Note: the PDK is modified. The flow below ran on ASAP7 with modified .lib files, in which the cells' delays, pin capacitances and power were randomly rescaled. The results are therefore not those of the original ASAP7. The other PDK files (.lef, .gds, wire RC) are unchanged.

<file path="src/rtl/mem_ctrl.sv">
// Byte-wide RAM/IO controller shared by fetch, load buffer and store buffer.
// Arbitrates, sequences multi-byte accesses and assembles read data.
module mem_ctrl #(
    parameter int ADDR_WIDTH = 32,
    parameter int IO_SEL_HI  = 17
) (
    input  logic                  clk_in,
    input  logic                  rst_in,
    input  logic                  rdy_in,
    input  logic                  clear_all,
    input  logic                  io_buffer_full,
    input  logic [7:0]            mem_din,
    output logic [7:0]            mem_dout,
    output logic [ADDR_WIDTH-1:0] mem_a,
    output logic                  mem_wr,
    input  logic                  if_req,
    input  logic [ADDR_WIDTH-1:0] if_addr,
    output logic                  if_done,
    output logic [31:0]           if_data,
    input  logic                  lb_req,
    input  logic [ADDR_WIDTH-1:0] lb_addr,
    input  logic [1:0]            lb_size,
    input  logic                  lb_signed,
    output logic                  lb_done,
    output logic [31:0]           lb_data,
    input  logic                  sb_req,
    input  logic [ADDR_WIDTH-1:0] sb_addr,
    input  logic [1:0]            sb_size,
    input  logic [31:0]           sb_data,
    output logic                  sb_done
);

    typedef enum logic [1:0] {
        IDLE  = 2'd0,
        READ  = 2'd1,
        WRITE = 2'd2
    } state_t;

    state_t state, state_nx;

    logic [2:0]            cnt, cnt_nx;
    logic [2:0]            len, len_nx;
    logic                  sgn, sgn_nx;
    logic                  own_lb, own_lb_nx;
    logic [31:0]           rbuf, rbuf_nx;
    logic [ADDR_WIDTH-1:0] mem_a_nx;
    logic [7:0]            mem_dout_nx;
    logic                  mem_wr_nx;
    logic                  if_done_nx, lb_done_nx, sb_done_nx;
    logic [31:0]           if_data_nx, lb_data_nx;

    logic        sb_io, sb_ok, lb_ok, if_ok;
    logic        rd_last, wr_last;
    logic [1:0]  bidx, wnext;
    logic [31:0] rfull, rext;
    logic [7:0]  wbyte;

    function automatic logic [2:0] size_len(input logic [1:0] s);
        unique case (s)
            2'd0:    return 3'd1;
            2'd1:    return 3'd2;
            default: return 3'd4;
        endcase
    endfunction

    // A requester whose done is showing has already been served.
    assign sb_io = (sb_addr[IO_SEL_HI:IO_SEL_HI-1] == 2'b11);
    assign sb_ok = sb_req && !sb_done && !(sb_io && io_buffer_full);
    assign lb_ok = lb_req && !lb_done && !clear_all;
    assign if_ok = if_req && !if_done && !clear_all;

    assign rd_last = (cnt == len);
    assign wr_last = (cnt == len - 3'd1);

    // In READ, mem_din carries byte cnt-1.
    assign bidx  = cnt[1:0] - 2'd1;
    assign wnext = cnt[1:0] + 2'd1;
    assign wbyte = sb_data[{wnext, 3'b000} +: 8];

    always_comb begin
        rfull = rbuf;
        rfull[{bidx, 3'b000} +: 8] = mem_din;
    end

    always_comb begin
        rext = rfull;
        if (len == 3'd1) begin
            rext = {{24{sgn & rfull[7]}}, rfull[7:0]};
        end else if (len == 3'd2) begin
            rext = {{16{sgn & rfull[15]}}, rfull[15:0]};
        end
    end

    always_ff @(posedge clk_in) begin
        if (rst_in) begin
            state <= IDLE;
        end else if (rdy_in) begin
            state <= state_nx;
        end
    end

    always_comb begin
        state_nx = state;
        unique case (state)
            IDLE: begin
                if (sb_ok) begin
                    state_nx = WRITE;
                end else if (lb_ok || if_ok) begin
                    state_nx = READ;
                end
            end
            READ: begin
                if (clear_all || rd_last) begin
                    state_nx = IDLE;
                end
            end
            WRITE: begin
                if (wr_last) begin
                    state_nx = IDLE;
                end
            end
            default: state_nx = IDLE;
        endcase
    end

    always_comb begin
        mem_a_nx    = mem_a;
        mem_dout_nx = mem_dout;
        mem_wr_nx   = mem_wr;
        if_done_nx  = 1'b0;
        lb_done_nx  = 1'b0;
        sb_done_nx  = 1'b0;
        if_data_nx  = if_data;
        lb_data_nx  = lb_data;
        cnt_nx      = cnt;
        len_nx      = len;
        sgn_nx      = sgn;
        own_lb_nx   = own_lb;
        rbuf_nx     = rbuf;
        unique case (state)
            IDLE: begin
                cnt_nx    = 3'd0;
                mem_wr_nx = 1'b0;
                if (sb_ok) begin
                    mem_a_nx    = sb_addr;
                    mem_dout_nx = sb_data[7:0];
                    mem_wr_nx   = 1'b1;
                    len_nx      = size_len(sb_size);
                    sgn_nx      = 1'b0;
                    own_lb_nx   = 1'b0;
                end else if (lb_ok) begin
                    mem_a_nx  = lb_addr;
                    len_nx    = size_len(lb_size);
                    sgn_nx    = lb_signed;
                    own_lb_nx = 1'b1;
                end else if (if_ok) begin
                    mem_a_nx  = if_addr;
                    len_nx    = 3'd4;
                    sgn_nx    = 1'b0;
                    own_lb_nx = 1'b0;
                end
            end
            READ: begin
                mem_wr_nx = 1'b0;
                if (!clear_all) begin
                    if (cnt != 3'd0) begin
                        rbuf_nx = rfull;
                    end
                    if (rd_last) begin
                        if (own_lb) begin
                            lb_data_nx = rext;
                            lb_done_nx = 1'b1;
                        end else begin
                            if_data_nx = rext;
                            if_done_nx = 1'b1;
                        end
                    end else begin
                        cnt_nx = cnt + 3'd1;
                        if (cnt + 3'd1 < len) begin
                            mem_a_nx = mem_a + ADDR_WIDTH'(1);
                        end
                    end
                end
            end
            WRITE: begin
                if (wr_last) begin
                    mem_wr_nx  = 1'b0;
                    sb_done_nx = 1'b1;
                end else begin
                    cnt_nx      = cnt + 3'd1;
                    mem_a_nx    = mem_a + ADDR_WIDTH'(1);
                    mem_dout_nx = wbyte;
                end
            end
            default: mem_wr_nx = 1'b0;
        endcase
    end

    always_ff @(posedge clk_in) begin
        if (rst_in) begin
            mem_a    <= '0;
            mem_dout <= 8'd0;
            mem_wr   <= 1'b0;
            if_done  <= 1'b0;
            lb_done  <= 1'b0;
            sb_done  <= 1'b0;
            if_data  <= 32'd0;
            lb_data  <= 32'd0;
            cnt      <= 3'd0;
            len      <= 3'd0;
            sgn      <= 1'b0;
            own_lb   <= 1'b0;
            rbuf     <= 32'd0;
        end else if (rdy_in) begin
            mem_a    <= mem_a_nx;
            mem_dout <= mem_dout_nx;
            mem_wr   <= mem_wr_nx;
            if_done  <= if_done_nx;
            lb_done  <= lb_done_nx;
            sb_done  <= sb_done_nx;
            if_data  <= if_data_nx;
            lb_data  <= lb_data_nx;
            cnt      <= cnt_nx;
            len      <= len_nx;
            sgn      <= sgn_nx;
            own_lb   <= own_lb_nx;
            rbuf     <= rbuf_nx;
        end
    end

endmodule
</file>
<file path="config.mk">
export PLATFORM = asap7
export DESIGN_NAME = mem_ctrl
export DESIGN_NICKNAME = d
export VERILOG_FILES = /design/src/rtl/mem_ctrl.sv
export SDC_FILE = /design/constraint.sdc
export NUM_CORES = 1
export LEC_CHECK = 0
export BUFFER_PORTS_ARGS = -buffer_cell BUFx2_ASAP7_75t_R
export CORE_ASPECT_RATIO = 1.2
export CORE_MARGIN = 1.5
export CORE_UTILIZATION = 56
export CORNER = WC
export CTS_CLUSTER_DIAMETER = 8
export DETAILED_ROUTE_END_ITERATION = 8
export PLACE_DENSITY_LB_ADDON = 0.1
export SYNTH_ARGS = -nofsm -noshare
export SYNTH_HDL_FRONTEND = slang
export SYNTH_SLANG_ARGS = --single-unit
export WC_NLDM_LIB_FILES = /design/modified/asap7sc7p5t_AO_RVT_SS_nldm_211120.lib /design/modified/asap7sc7p5t_INVBUF_RVT_SS_nldm_220122.lib /design/modified/asap7sc7p5t_OA_RVT_SS_nldm_211120.lib /design/modified/asap7sc7p5t_SIMPLE_RVT_SS_nldm_211120.lib /design/modified/asap7sc7p5t_SEQ_RVT_SS_nldm_220123.lib
</file>
<file path="constraint.sdc">
# times in ps, capacitances in fF
create_clock -name clk_in -period 425 [get_ports clk_in]
set_input_delay 42.5 -clock clk_in [delete_from_list [all_inputs] [get_ports clk_in]]
set_output_delay 42.5 -clock clk_in [all_outputs]
set_load 3 [all_outputs]
</file>
<file path="asap7_excerpts/config.mk">
# Excerpt of asap7/config.mk
# A value set with ?= is a default, which the design's own settings replace.
export DONT_USE_CELLS          = *x1p*_ASAP7* *xp*_ASAP7*
export DONT_USE_CELLS          += SDF* ICG*
export IO_PLACER_H             ?= M4
export IO_PLACER_V             ?= M5
export MIN_ROUTING_LAYER       ?= M2
export MIN_CLK_ROUTING_LAYER   ?= M4
export MAX_ROUTING_LAYER       ?= M7
</file>
<file path="asap7_excerpts/tech.lef">
# Excerpt of asap7/lef/asap7_tech_1x_201209.lef
LAYER M1
  TYPE ROUTING ;
  DIRECTION VERTICAL ;
  PITCH 0.036 ;
  WIDTH 0.018 ;
END M1
LAYER M2
  TYPE ROUTING ;
  DIRECTION HORIZONTAL ;
  WIDTH 0.018 ;
  PITCH 0.045 0.036 ;
END M2
LAYER M3
  TYPE ROUTING ;
  DIRECTION VERTICAL ;
  PITCH 0.036 ;
  WIDTH 0.018 ;
END M3
LAYER M4
  TYPE ROUTING ;
  DIRECTION HORIZONTAL ;
  PITCH 0.048 ;
  WIDTH 0.024 ;
END M4
LAYER M5
  TYPE ROUTING ;
  DIRECTION VERTICAL ;
  PITCH 0.048 ;
  WIDTH 0.024 ;
END M5
LAYER M6
  TYPE ROUTING ;
  DIRECTION HORIZONTAL ;
  PITCH 0.064 ;
  WIDTH 0.032 ;
END M6
LAYER M7
  TYPE ROUTING ;
  DIRECTION VERTICAL ;
  PITCH 0.064 ;
  WIDTH 0.032 ;
  TYPE ROUTING ;
  DIRECTION VERTICAL ;
END M7
# Excerpt of asap7/lef/asap7sc7p5t_28_R_1x_220121a.lef
SITE asap7sc7p5t
  CLASS CORE ;
  SIZE 0.054 BY 0.270 ;
END asap7sc7p5t
</file>
<file path="asap7_excerpts/setRC.tcl">
# Excerpt of asap7/setRC.tcl
# Resistance in kohm and capacitance in fF, per um of wire. Final timing uses extracted values instead.
set_layer_rc -layer M2 -resistance 4.62311E-02 -capacitance 1.84542E-01
set_layer_rc -layer M3 -resistance 3.63251E-02 -capacitance 1.53955E-01
set_layer_rc -layer M4 -resistance 2.03083E-02 -capacitance 1.89434E-01
set_layer_rc -layer M5 -resistance 1.93005E-02 -capacitance 1.71593E-01
set_layer_rc -layer M6 -resistance 1.18619E-02 -capacitance 1.76146E-01
set_layer_rc -layer M7 -resistance 1.25311E-02 -capacitance 1.47030E-01
set_wire_rc -signal -resistance 3.23151E-02 -capacitance 1.73323E-01
set_wire_rc -clock -resistance 5.13971E-02 -capacitance 1.44549E-01
</file>
<file path="asap7_excerpts/modified/cells.lib">
/* modified .lib (not the original values) */
/* Excerpt of the modified library that the flow read. It holds, for a selection of cell families,
   the type with the most total area after synthesis of run 1. It also covers part of the worst
   setup path after synthesis of run 1. Some of that path's arcs have their delay table, with only
   the index points near the path's slews and loads. Of an arc's conditions, only those that set its
   delay on the path are kept. The other tables are samples, cut to their first index points. All
   files have the units and conditions of the first. Everything else is left out. */
/* /design/modified/asap7sc7p5t_AO_RVT_SS_nldm_211120.lib (modified) */
library (asap7sc7p5t_AO_RVT_SS_nldm_211120) {
  delay_model : table_lookup;
  capacitive_load_unit (1,ff);
  leakage_power_unit : "1pW";
  time_unit : "1ps";
  voltage_unit : "1V";
  input_threshold_pct_fall : 50;
  input_threshold_pct_rise : 50;
  nom_voltage : 0.63;
  output_threshold_pct_fall : 50;
  output_threshold_pct_rise : 50;
  slew_lower_threshold_pct_fall : 10;
  slew_lower_threshold_pct_rise : 10;
  slew_upper_threshold_pct_fall : 90;
  slew_upper_threshold_pct_rise : 90;
  lu_table_template (delay_template_7x7_x1) {
    variable_1 : input_net_transition;
    variable_2 : total_output_net_capacitance;
  }
  cell (AO21x1_ASAP7_75t_R) {
    area : 0.08748;
    leakage_power () {
      value : 1531.75;
    }
    pin (Y) {
      direction : output;
      function : "(A1 * A2) + (B)";
      timing () {
        related_pin : "A1";
        timing_sense : positive_unate;
        timing_type : combinational;
        cell_rise (delay_template_7x7_x1) {
          index_1 ("5, 10");
          index_2 ("0.72, 1.44");
          values ( \
            "12.2652, 14.8751", \
            "12.8928, 15.5044" \
          );
        }
      }
    }
    pin (A1) {
      direction : input;
      capacitance : 0.442475;
    }
    pin (A2) {
      direction : input;
      capacitance : 0.454297;
    }
    pin (B) {
      direction : input;
      capacitance : 0.455061;
    }
  }
}
/* /design/modified/asap7sc7p5t_INVBUF_RVT_SS_nldm_220122.lib (modified) */
library (asap7sc7p5t_INVBUF_RVT_SS_nldm_211120) {
  lu_table_template (delay_template_7x7_x1) {
    variable_1 : input_net_transition;
    variable_2 : total_output_net_capacitance;
  }
  power_lut_template (power_template_7x7_x1) {
    variable_1 : input_transition_time;
    variable_2 : total_output_net_capacitance;
  }
  cell (BUFx2_ASAP7_75t_R) {
    area : 0.0729;
    leakage_power () {
      value : 2131.07;
    }
    pin (Y) {
      direction : output;
      function : "A";
      internal_power () {
        related_pin : "A";
        rise_power (power_template_7x7_x1) {
          index_1 ("5, 10, 20");
          index_2 ("1.44, 2.88, 5.76");
          values ( \
            "0.130087, 0.136012, 0.140649", \
            "0.128289, 0.134016, 0.138702", \
            "0.124332, 0.129185, 0.134132" \
          );
        }
      }
    }
    pin (A) {
      direction : input;
      capacitance : 0.491305;
    }
  }
  cell (BUFx3_ASAP7_75t_R) {
    area : 0.08748;
    pin (Y) {
      direction : output;
      function : "A";
      timing () {
        related_pin : "A";
        timing_sense : positive_unate;
        timing_type : combinational;
        cell_fall (delay_template_7x7_x1) {
          index_1 ("20, 40");
          index_2 ("1.44, 2.88, 5.76, 11.52");
          values ( \
            "17.4501, 19.4163, 22.6956, 28.496", \
            "21.4827, 23.4339, 26.7256, 32.5237" \
          );
        }
      }
    }
    pin (A) {
      direction : input;
      capacitance : 0.570076;
    }
  }
  cell (BUFx6f_ASAP7_75t_R) {
    area : 0.1458;
    pin (Y) {
      direction : output;
      function : "A";
      timing () {
        related_pin : "A";
        timing_sense : positive_unate;
        timing_type : combinational;
        cell_fall (delay_template_7x7_x1) {
          index_1 ("5, 10, 20");
          index_2 ("2.88, 5.76");
          values ( \
            "13.5921, 15.5536", \
            "14.6886, 16.613", \
            "16.7088, 18.6716" \
          );
        }
      }
    }
    pin (A) {
      direction : input;
      capacitance : 1.08566;
    }
  }
  cell (INVx1_ASAP7_75t_R) {
    area : 0.04374;
    leakage_power () {
      value : 480.867;
    }
    pin (Y) {
      direction : output;
      function : "!A";
      timing () {
        related_pin : "A";
        timing_sense : negative_unate;
        timing_type : combinational;
        cell_rise (delay_template_7x7_x1) {
          index_1 ("5, 10");
          index_2 ("0.72, 1.44");
          values ( \
            "8.44563, 12.4298", \
            "9.94968, 13.9613" \
          );
        }
      }
    }
    pin (A) {
      direction : input;
      capacitance : 0.416712;
    }
  }
}
/* /design/modified/asap7sc7p5t_OA_RVT_SS_nldm_211120.lib (modified) */
library (asap7sc7p5t_OA_RVT_SS_nldm_211120) {
  lu_table_template (delay_template_7x7_x1) {
    variable_1 : input_net_transition;
    variable_2 : total_output_net_capacitance;
  }
  power_lut_template (power_template_7x7_x1) {
    variable_1 : input_transition_time;
    variable_2 : total_output_net_capacitance;
  }
  cell (OA211x2_ASAP7_75t_R) {
    area : 0.11664;
    leakage_power () {
      value : 2424.3;
    }
    pin (Y) {
      direction : output;
      function : "(A1 * B * C) + (A2 * B * C)";
      timing () {
        related_pin : "B";
        timing_sense : positive_unate;
        timing_type : combinational;
        when : "(A1 * A2 * C)";
        cell_fall (delay_template_7x7_x1) {
          index_1 ("10, 20, 40");
          index_2 ("1.44, 2.88, 5.76");
          values ( \
            "36.4272, 40.5981, 47.1522", \
            "38.5729, 42.7421, 49.286", \
            "43.2793, 47.4456, 54.0212" \
          );
        }
      }
      internal_power () {
        related_pin : "C";
        when : "(!A1 * A2 * B)";
        rise_power (power_template_7x7_x1) {
          index_1 ("5, 10, 20");
          index_2 ("1.44, 2.88, 5.76");
          values ( \
            "0.183139, 0.187938, 0.194762", \
            "0.182278, 0.187091, 0.193979", \
            "0.180762, 0.185957, 0.192748" \
          );
        }
      }
    }
    pin (A1) {
      direction : input;
      capacitance : 0.429892;
    }
    pin (A2) {
      direction : input;
      capacitance : 0.457333;
    }
    pin (B) {
      direction : input;
      capacitance : 0.346695;
    }
    pin (C) {
      direction : input;
      capacitance : 0.356398;
    }
  }
}
/* /design/modified/asap7sc7p5t_SIMPLE_RVT_SS_nldm_211120.lib (modified) */
library (asap7sc7p5t_SIMPLE_RVT_SS_nldm_211120) {
  lu_table_template (delay_template_7x7_x1) {
    variable_1 : input_net_transition;
    variable_2 : total_output_net_capacitance;
  }
  cell (AND3x1_ASAP7_75t_R) {
    area : 0.08748;
    leakage_power () {
      value : 1628.42;
    }
    pin (Y) {
      direction : output;
      function : "(A * B * C)";
      timing () {
        related_pin : "A";
        timing_sense : positive_unate;
        timing_type : combinational;
        cell_rise (delay_template_7x7_x1) {
          index_1 ("5, 10");
          index_2 ("0.72, 1.44, 2.88");
          values ( \
            "17.1524, 20.2727, 25.6859", \
            "17.7998, 20.9017, 26.3304" \
          );
        }
      }
    }
    pin (A) {
      direction : input;
      capacitance : 0.449908;
    }
    pin (B) {
      direction : input;
      capacitance : 0.419129;
    }
    pin (C) {
      direction : input;
      capacitance : 0.418481;
    }
  }
  cell (NAND2x1_ASAP7_75t_R) {
    area : 0.08748;
    leakage_power () {
      value : 1407.46;
    }
    pin (Y) {
      direction : output;
      function : "(!A) + (!B)";
      timing () {
        related_pin : "A";
        timing_sense : negative_unate;
        timing_type : combinational;
        cell_rise (delay_template_7x7_x1) {
          index_1 ("5, 10");
          index_2 ("0.72, 1.44");
          values ( \
            "10.7183, 14.1169", \
            "11.8956, 15.3234" \
          );
        }
      }
    }
    pin (A) {
      direction : input;
      capacitance : 0.63818;
    }
    pin (B) {
      direction : input;
      capacitance : 0.637866;
    }
  }
  cell (NOR2x1_ASAP7_75t_R) {
    area : 0.08748;
    leakage_power () {
      value : 1271.38;
    }
    pin (Y) {
      direction : output;
      function : "(!A * !B)";
      timing () {
        related_pin : "A";
        timing_sense : negative_unate;
        timing_type : combinational;
        cell_rise (delay_template_7x7_x1) {
          index_1 ("5, 10");
          index_2 ("0.72, 1.44, 2.88");
          values ( \
            "8.36682, 11.1569, 16.6761", \
            "9.34608, 12.1568, 17.6987" \
          );
        }
      }
    }
    pin (A) {
      direction : input;
      capacitance : 0.752164;
    }
    pin (B) {
      direction : input;
      capacitance : 0.764523;
    }
  }
  cell (OR3x1_ASAP7_75t_R) {
    area : 0.08748;
    leakage_power () {
      value : 1069.55;
    }
    pin (Y) {
      direction : output;
      function : "(A) + (B) + (C)";
    }
    pin (A) {
      direction : input;
      capacitance : 0.466802;
    }
    pin (B) {
      direction : input;
      capacitance : 0.434268;
    }
    pin (C) {
      direction : input;
      capacitance : 0.43471;
    }
  }
  cell (OR4x1_ASAP7_75t_R) {
    area : 0.10206;
    pin (Y) {
      direction : output;
      function : "(A) + (B) + (C) + (D)";
      timing () {
        related_pin : "C";
        timing_sense : positive_unate;
        timing_type : combinational;
        cell_fall (delay_template_7x7_x1) {
          index_1 ("10, 20, 40");
          index_2 ("0.72, 1.44");
          values ( \
            "49.4436, 54.9369", \
            "51.0695, 56.5566", \
            "54.0773, 59.56" \
          );
        }
      }
    }
    pin (A) {
      direction : input;
      capacitance : 0.47089;
    }
    pin (B) {
      direction : input;
      capacitance : 0.433398;
    }
    pin (C) {
      direction : input;
      capacitance : 0.429975;
    }
    pin (D) {
      direction : input;
      capacitance : 0.446204;
    }
  }
  cell (OR5x1_ASAP7_75t_R) {
    area : 0.11664;
    pin (Y) {
      direction : output;
      function : "(A) + (B) + (C) + (D) + (E)";
      timing () {
        related_pin : "E";
        timing_sense : positive_unate;
        timing_type : combinational;
        cell_fall (delay_template_7x7_x1) {
          index_1 ("10, 20");
          index_2 ("0.72, 1.44, 2.88");
          values ( \
            "62.4677, 68.6394, 78.3826", \
            "64.1307, 70.2914, 80.0147" \
          );
        }
      }
    }
    pin (A) {
      direction : input;
      capacitance : 0.410599;
    }
    pin (B) {
      direction : input;
      capacitance : 0.369528;
    }
    pin (C) {
      direction : input;
      capacitance : 0.368215;
    }
    pin (D) {
      direction : input;
      capacitance : 0.369303;
    }
    pin (E) {
      direction : input;
      capacitance : 0.400919;
    }
  }
  cell (XNOR2x2_ASAP7_75t_R) {
    area : 0.16038;
    leakage_power () {
      value : 3083.16;
    }
    pin (Y) {
      direction : output;
      function : "(A * B) + (!A * !B)";
      timing () {
        related_pin : "A";
        timing_sense : positive_unate;
        timing_type : combinational;
        when : "B";
        cell_rise (delay_template_7x7_x1) {
          index_1 ("5, 10, 20");
          index_2 ("1.44, 2.88, 5.76");
          values ( \
            "22.2359, 26.3395, 33.4299", \
            "23.1587, 27.2638, 34.3548", \
            "24.9774, 29.075, 36.1683" \
          );
        }
      }
    }
    pin (A) {
      direction : input;
      capacitance : 0.61349;
    }
    pin (B) {
      direction : input;
      capacitance : 0.583978;
    }
  }
}
/* /design/modified/asap7sc7p5t_SEQ_RVT_SS_nldm_220123.lib (modified) */
library (asap7sc7p5t_SEQ_RVT_SS_nldm_220123) {
  lu_table_template (delay_template_7x7) {
    variable_1 : input_net_transition;
    variable_2 : total_output_net_capacitance;
  }
  power_lut_template (passive_power_template_7x1) {
    variable_1 : input_transition_time;
  }
  cell (DFFHQNx1_ASAP7_75t_R) {
    area : 0.2916;
    leakage_power () {
      value : 4218.64;
    }
    pin (QN) {
      direction : output;
      function : "IQN";
      timing () {
        related_pin : "CLK";
        timing_sense : non_unate;
        timing_type : rising_edge;
        cell_fall (delay_template_7x7) {
          index_1 ("5, 10");
          index_2 ("0.72, 1.44");
          values ( \
            "36.5399, 40.9433", \
            "37.5008, 41.9019" \
          );
        }
      }
    }
    pin (CLK) {
      direction : input;
      capacitance : 0.290315;
      internal_power () {
        when : "(!D * !QN)";
        fall_power (passive_power_template_7x1) {
          index_1 ("5, 10, 20");
          values ( \
            "0.419711, 0.417755, 0.413945" \
          );
        }
      }
    }
    pin (D) {
      direction : input;
      capacitance : 0.341072;
    }
    ff (IQN,IQNN) {
      clocked_on : "CLK";
      next_state : "!D";
    }
  }
}
</file>
# results with the modified .lib
-- Cells and area after synthesis of run 1, for the excerpt's cell types
- instances and area (library cell ; number ; area (um^2)):
    DFFHQNx1 ; 150 ; 43.740
    OA211x2 ; 151 ; 17.613
    BUFx2 ; 201 ; 14.653
    NAND2x1 ; 126 ; 11.022
    AO21x1 ; 107 ; 9.360
    INVx1 ; 137 ; 5.992
    OR3x1 ; 59 ; 5.161
    AND3x1 ; 49 ; 4.287
    NOR2x1 ; 44 ; 3.849
    OR4x1 ; 21 ; 2.143
    XNOR2x2 ; 7 ; 1.123
    OR5x1 ; 5 ; 0.583
    BUFx6f ; 1 ; 0.146
    BUFx3 ; 1 ; 0.087
    types not in the excerpt (20) ; 178 ; 21.535
    all cells ; 1237 ; 141.295

-- Cell delays on the worst setup path before layout of run 1
OpenSTA, ideal clock, no wires.
- path kind: reg-to-reg
- launch clock arrival: 0.0 ps
- arcs (library cell ; arc ; edge in and out ; input slew (ps) ; load capacitance (fF) ; arc delay (ps) ; output arrival (ps)):
    DFFHQNx1 ; CLK->QN ; rise->fall ; 0.0 ; 1.17 ; 38.3 ; 38.3
    OR5x1 ; E->Y ; fall->fall ; 19.3 ; 0.57 ; 62.7 ; 101.1
    BUFx3 ; A->Y ; fall->fall ; 21.3 ; 3.84 ; 20.8 ; 121.8
    OR4x1 ; C->Y ; fall->fall ; 11.8 ; 1.29 ; 54.1 ; 175.9
    OR4x1 ; B->Y ; fall->fall ; 24.8 ; 2.04 ; 58.9 ; 234.8
    OA211x2 ; B->Y ; fall->fall ; 31.2 ; 0.45 ; 38.3 ; 273.2
    OR4x1 ; D->Y ; fall->fall ; 13.0 ; 0.34 ; 48.0 ; 321.1
    OA211x2 ; B->Y ; fall->fall ; 16.0 ; 1.08 ; 36.7 ; 357.8
    BUFx6f ; A->Y ; fall->fall ; 15.2 ; 0.34 ; 14.0 ; 371.9
- data arrival time: 371.9 ps
- data required time: 421.3 ps
- setup slack: 49.5 ps

# results with the modified .lib
==> results of run 1 <==
power groups by stage:
stage	Combinational [mW]	Clock, mW	Sequential, mW
after global routing	0.216	0.253	0.351
final	0.206	0.240	0.350
after CTS	0.206	0.242	0.349
after detailed placement	0.206	0	0.355
after global placement	0.206	0	0.354
after floorplan	0.165	0	0.351
per-layer routing:
metal / vias to the layer above / GRT usage (%) / wire length [um]
M2: 5799 / 23.8 / 1220
M6: 0 / 0 / 0
M4: 148 / 5.77 / 415
M5: 0 / 3.68 / 172
M1: 4367 / - / -
M7: - / 0 / 0
M3: 735 / 21.1 / 1550
cell usage in the layout (no fill, tap or decap):
cell type,instances
BUFx2,256
OA211x2,151
DFFHQNx1,150
INVx1,138
NAND2x1,126
AO21x1,107
OR3x1,59
OA21x2,54
AND3x1,49
NOR2x1,44
AND2x2,33
OR4x1,21
BUFx3,21
BUFx10,16
AOI211x1,11
AO221x1,11
OR2x2,10
AO22x1,10
AOI221x1,10
AND4x1,9
XNOR2x2,7
OAI21x1,6
OR5x1,5
INVx3,5
AND5x1,4
AOI21x1,4
OA31x2,4
NOR3x1,3
BUFx4f,3
NAND3x1,2
AO32x1,2
INVx4,2
BUFx6f,2
AO211x2,1
AOI22x1,1
XOR2x2,1
OAI22x1,1
OA221x2,1
BUFx4,1
state kept, by name (all words and copies together) (netlist names):
register / flops
if_done: 1
if_data: 32
sb_done: 1
own_lb: 1
rbuf: 32
mem_dout: 8
cnt: 3
len: 3
lb_done: 1
lb_data: 32
mem_wr: 1
mem_a: 32
state: 2
sgn: 1
final cells by class:
| cell class | count | area share, % |
|---|---|---|
| multi-input cells | 747 | 49.4 |
| repair buffers | 277 | 13.3 |
| inverters | 137 | 3.88 |
| clock buffers | 22 | 2.51 |
| clock inverters | 8 | 0.357 |
| well taps | 128 | 2.40 |
| flip-flops and latches | 150 | 28.2 |
critical path, cell delays in order (launching register included):
cell      delay (ps)
DFFHQNx1          54
OR4x1             59
OR4x1             59
OR4x1             64
OA211x2           41
OR4x1             49
OA211x2           35
cell usage after synthesis (all sizes together), types with 2 or more instances:
master,instances
AO32,2
BUF,203
AO221,11
NAND3,2
OA21,54
OA31,4
OR3,59
OR4,21
OAI21,6
XNOR2,7
NAND2,126
AND5,4
AO22,10
OR5,5
AND4,9
INV,137
AOI211,11
NOR2,44
AOI21,4
OR2,10
DFFHQN,150
AO21,107
OA211,151
AND3,49
AND2,33
AOI221,10
NOR3,3
worst paths after layout:
kind,depth (start not counted),startpoint,slack [ps],endpoint
worst min-delay path,3,lb_signed,8,sgn
worst max-delay path,6,mem_a[5],59,mem_a[22]
worst min register to register,1,mem_a[14],45,mem_a[14]
worst max register to register,6,mem_a[5],59,mem_a[22]
cells by family after synthesis:
kind of cell / after synthesis / share of synthesized area (%)
compound gates: 374 / 30.0
simple gates: 365 / 23.4
buf+inv: 340 / 14.8
flops: 150 / 31.0
xor+xnor: 8 / 0.908
==> impl_metrics.yaml, run 1 <==
status:
  status: "completed"
finish:
  seq_area_um2: 43.7
  final_core_util_pct: 62.1
  nFillCells: 1449
  stdcell_area_um2: 155
  multi_input_area_um2: 76.7
  syn_to_final_growth_pct: 9.86
  antenna_cells: 0
  layout.nets: 1479
  stdcell_count: 1469
  drive_gt1_share_pct: 42.4
yosys:
  synth_top_cell_area_share_pct: 31.0
  synthCells: 1237
  yosys_warnings: 1
  synth_nets: 1386
  syn_avg_cell_area_um2: 0.114
  synthArstFlopShare_pct: 0
  synth_area_um2: 141
  synth-main-ff-cell: "DFFHQNx1"
  ys_seq_area_share_pct: 31.0
  post_synth_num_cell_types: 34
  synth_area_leader_cell: "DFFHQNx1"
  synth_area_leaders: "DFFHQNx1 (31%), OA211x2 (12%), BUFx2 (10%), NAND2x1 (7.8%), AO21x1 (6.6%)"
  ys_seq_elements: 150
setup_path:
  required_ps: 484
  cp_max_fo: 7
  crit_arrival_ps: 425
  crit_path_end_kind: "register"
  crit_type: "reg2reg"
  cp-start-kind: "register"
cts:
  hold_buffers: 0
  clk_path_buf_depth: 2
  cts_buffers: 17
  cts_tree: "done"
  clk_latency_ps: 66
  ctsResizeCount: 0
  cts_setup_buffers: 0
  root_buffer: "BUFx4"
  clk_pin_slew_worst_paths_ps: 10
  cts-htree-levels: 4
  cts_sinks: 150
place:
  numPortBuffers: 256
  detailed_place_hpwl_um: 2540
  dp.cells: 1439
  place_ws_ps: 64.0
  place.gp.congestion: 0.572
  placed_area_um2: 151
pwr:
  total_power_mw: 0.796
  p_per_area_nw_per_um2: 5130
  power_switching_mw: 0.211
  pwr-share-clk_pct: 30.2
  power.internal_mw: 0.583
  ir_drop_v: 0.00205
  pwr-share-seq_pct: 43.9
  p_comb_share_pct: 25.9
  sw_frac_of_total_pct: 26.5
  p_leak_nw: 2330
grt:
  grt_max_degree: 74
  grt_pass1_vias: 10000
  grt_pass1_wl_um: 5110
  grt_remaining_overflow: 0
  grt_usage_pct: 11.1
run:
  max_cap_viol_count: 0
routing:
  drc_errors: 0
  antenna_left: 0
  wl_um: 3350
  post_drt_wl_per_cell_um: 2.28
  vias: 11000
  drt_pass1_iterations: 4
  drtIter0Drc: 338
  drt-vias-per-instance: 7.52
floorplanning:
  row_count: 64
  die_w_um: 17.5
  die_area_um2: 357
  start_util_pct: 56.5
  num_io_pins: 257
  die_h_um: 20.4
  core-area_um2: 250
timing:
  max_freq_ghz: 2.73
  slew_headroom_pct: 51.5
  period_needed_ps: 366
  setup_viol: 0
  setup_ws_ps: 58.9
  clock-skew-final_ps: 4.69
  slew_violations: 0
  min_period_over_period_pct: 86.1
  fin_tns_setup_ps: 0
  worst_pin_slew_ps: 155
  finalHoldViolations: 0
  rsz0062_at_grt: "no"
  whs_ps: 8.33
min_path:
  worstHoldPathType: "in2reg"
Power figures use the tool's default switching activity.
==> run 2, diff against run 1 <==
--- a/config.mk
+++ b/config.mk
@@ -7,8 +7,7 @@
 export LEC_CHECK = 0
 export BUFFER_PORTS_ARGS = -buffer_cell BUFx2_ASAP7_75t_R
 export CORE_ASPECT_RATIO = 1.2
-export CORE_MARGIN = 1.5
-export CORE_UTILIZATION = 56
+export CORE_UTILIZATION = 55
 export CORNER = WC
 export CTS_CLUSTER_DIAMETER = 8
 export DETAILED_ROUTE_END_ITERATION = 8
# results with the modified .lib
==> run 2 against run 1 <==
Net effect:
- power is 0.46% higher
- clock skew is 0.069 ps higher
- sequential power hardly changed
- highest routed layer unchanged
==> impl_metrics.yaml, run 2 (synthesis gave the netlist of run 1 again) <==
setup_path:
  crit_type: "reg2reg"
  reg2regPathDepth: 6
  crit_path_end_kind: "register"
  r2r-end: "mem_a[22]"
  crit_arrival_ps: 427
  cp_max_fo: 4
  cp-start-kind: "register"
  required_ps: 485
  regToRegSetupSlack_ps: 58
  timing.rr.start: "mem_a[4]"
finish:
  layout_commonest_cell: "BUFx2"
  syn_to_final_growth_pct: 10.2
  drive_gt1_share_pct: 42.5
  layout_common_cells: "BUFx2 (256), OA211x2 (151), DFFHQNx1 (150), INVx1 (138), NAND2x1 (126)"
  layout.nets: 1481
  final_core_util_pct: 61.8
  stdcell_count: 1473
  antenna_cells: 0
  nFillCells: 1483
  stdcell_area_um2: 156
pwr:
  total_power_mw: 0.800
  p_per_area_nw_per_um2: 5140
  ir_drop_v: 0.00220
  p_leak_nw: 2340
cts:
  clk_pin_slew_worst_paths_ps: 11
  cts_tree: "done"
  cts-htree-levels: 4
  hold_buffers: 0
  clk_latency_ps: 67
  ctsResizeCount: 0
  cts_sinks: 150
  clk_path_buf_depth: 2
  cts_setup_buffers: 0
  cts_buffers: 17
  root_buffer: "BUFx4"
floorplanning:
  start_util_pct: 56.1
  die_area_um2: 325
  die_w_um: 16.6
  core-area_um2: 252
  row_count: 64
  die_h_um: 19.6
  num_io_pins: 257
place:
  place_ws_ps: 64.6
  place.gp.congestion: 0.563
  numPortBuffers: 256
  placed_area_um2: 151
  detailed_place_hpwl_um: 2420
  dp.cells: 1441
grt:
  grt_pass1_vias: 10100
  grt_pass1_wl_um: 5030
  grt_max_degree: 70
  grt_usage_pct: 11.8
  grt_remaining_overflow: 0
timing:
  setup_ws_ps: 58.2
  slew_violations: 0
  clock-skew-final_ps: 4.76
  rsz0062_at_grt: "no"
  min_period_over_period_pct: 86.3
  max_freq_ghz: 2.73
  slew_headroom_pct: 52.9
  fin_tns_setup_ps: 0
  worst_pin_slew_ps: 151
  finalHoldViolations: 0
  period_needed_ps: 367
  setup_viol: 0
  whs_ps: 6.95
routing:
  vias: 11000
  drt-vias-per-instance: 7.44
  drtIter0Drc: 318
  drt_pass1_iterations: 4
  wl_um: 3250
  drc_errors: 0
  antenna_left: 0
  post_drt_wl_per_cell_um: 2.21
min_path:
  worstHoldEndpoint: "sgn"
  worstHoldPathType: "in2reg"
  hold_depth: 3
  hp-start: "lb_signed"
status:
  status: "completed"
run:
  max_cap_viol_count: 0
## run 2: routing by layer
metal | routed length [um] | share of wire [%] | GRT usage, %
M7 | 0 | 0 | 0
M6 | 0 | 0 | 0
M5 | 141 | 4.3 | 3.83
M4 | 345 | 11 | 5.40
M3 | 1550 | 48 | 23.3
M2 | 1210 | 37 | 25.0
## run 2: worst max-delay path by stage
stage / slack [ps] / from / cells past startpoint / endpoint
after floorplan: 49 / mem_a[4] / 8 / mem_a[22]
after CTS: 62 / mem_a[4] / 6 / mem_a[22]
final: 58 / mem_a[4] / 6 / mem_a[22]
after global placement: 67 / mem_a[0] / 6 / mem_a[22]
after detailed placement: 65 / mem_a[4] / 6 / mem_a[22]
after global routing: 55 / mem_a[4] / 6 / mem_a[22]
## run 2: worst max-delay path, stage by stage (launching register included)
cell and delay [ps]:
DFFHQNx1 43, OR5x1 72, OR4x1 56, OR4x1 64, OA211x2 41, OR4x1 49
OA211x2 35
## run 2: area by class of cell
| type | count | area, um2 | area share (%) |
|---|---|---|---|
| multi-input cells | 747 | 76.7 | 49.3 |
| flip-flops and latches | 150 | 43.7 | 28.1 |
| repair buffers | 279 | 20.9 | 13.4 |
| inverters | 137 | 6.02 | 3.87 |
| well taps | 128 | 3.73 | 2.40 |
| clock buffers | 20 | 3.69 | 2.37 |
| clock inverters | 12 | 0.904 | 0.581 |
## run 2: where the power goes
group / switching [mW] / internal, mW
Clock: 0.102 / 0.142
Sequential: 0.0152 / 0.334
Combinational: 0.0981 / 0.106
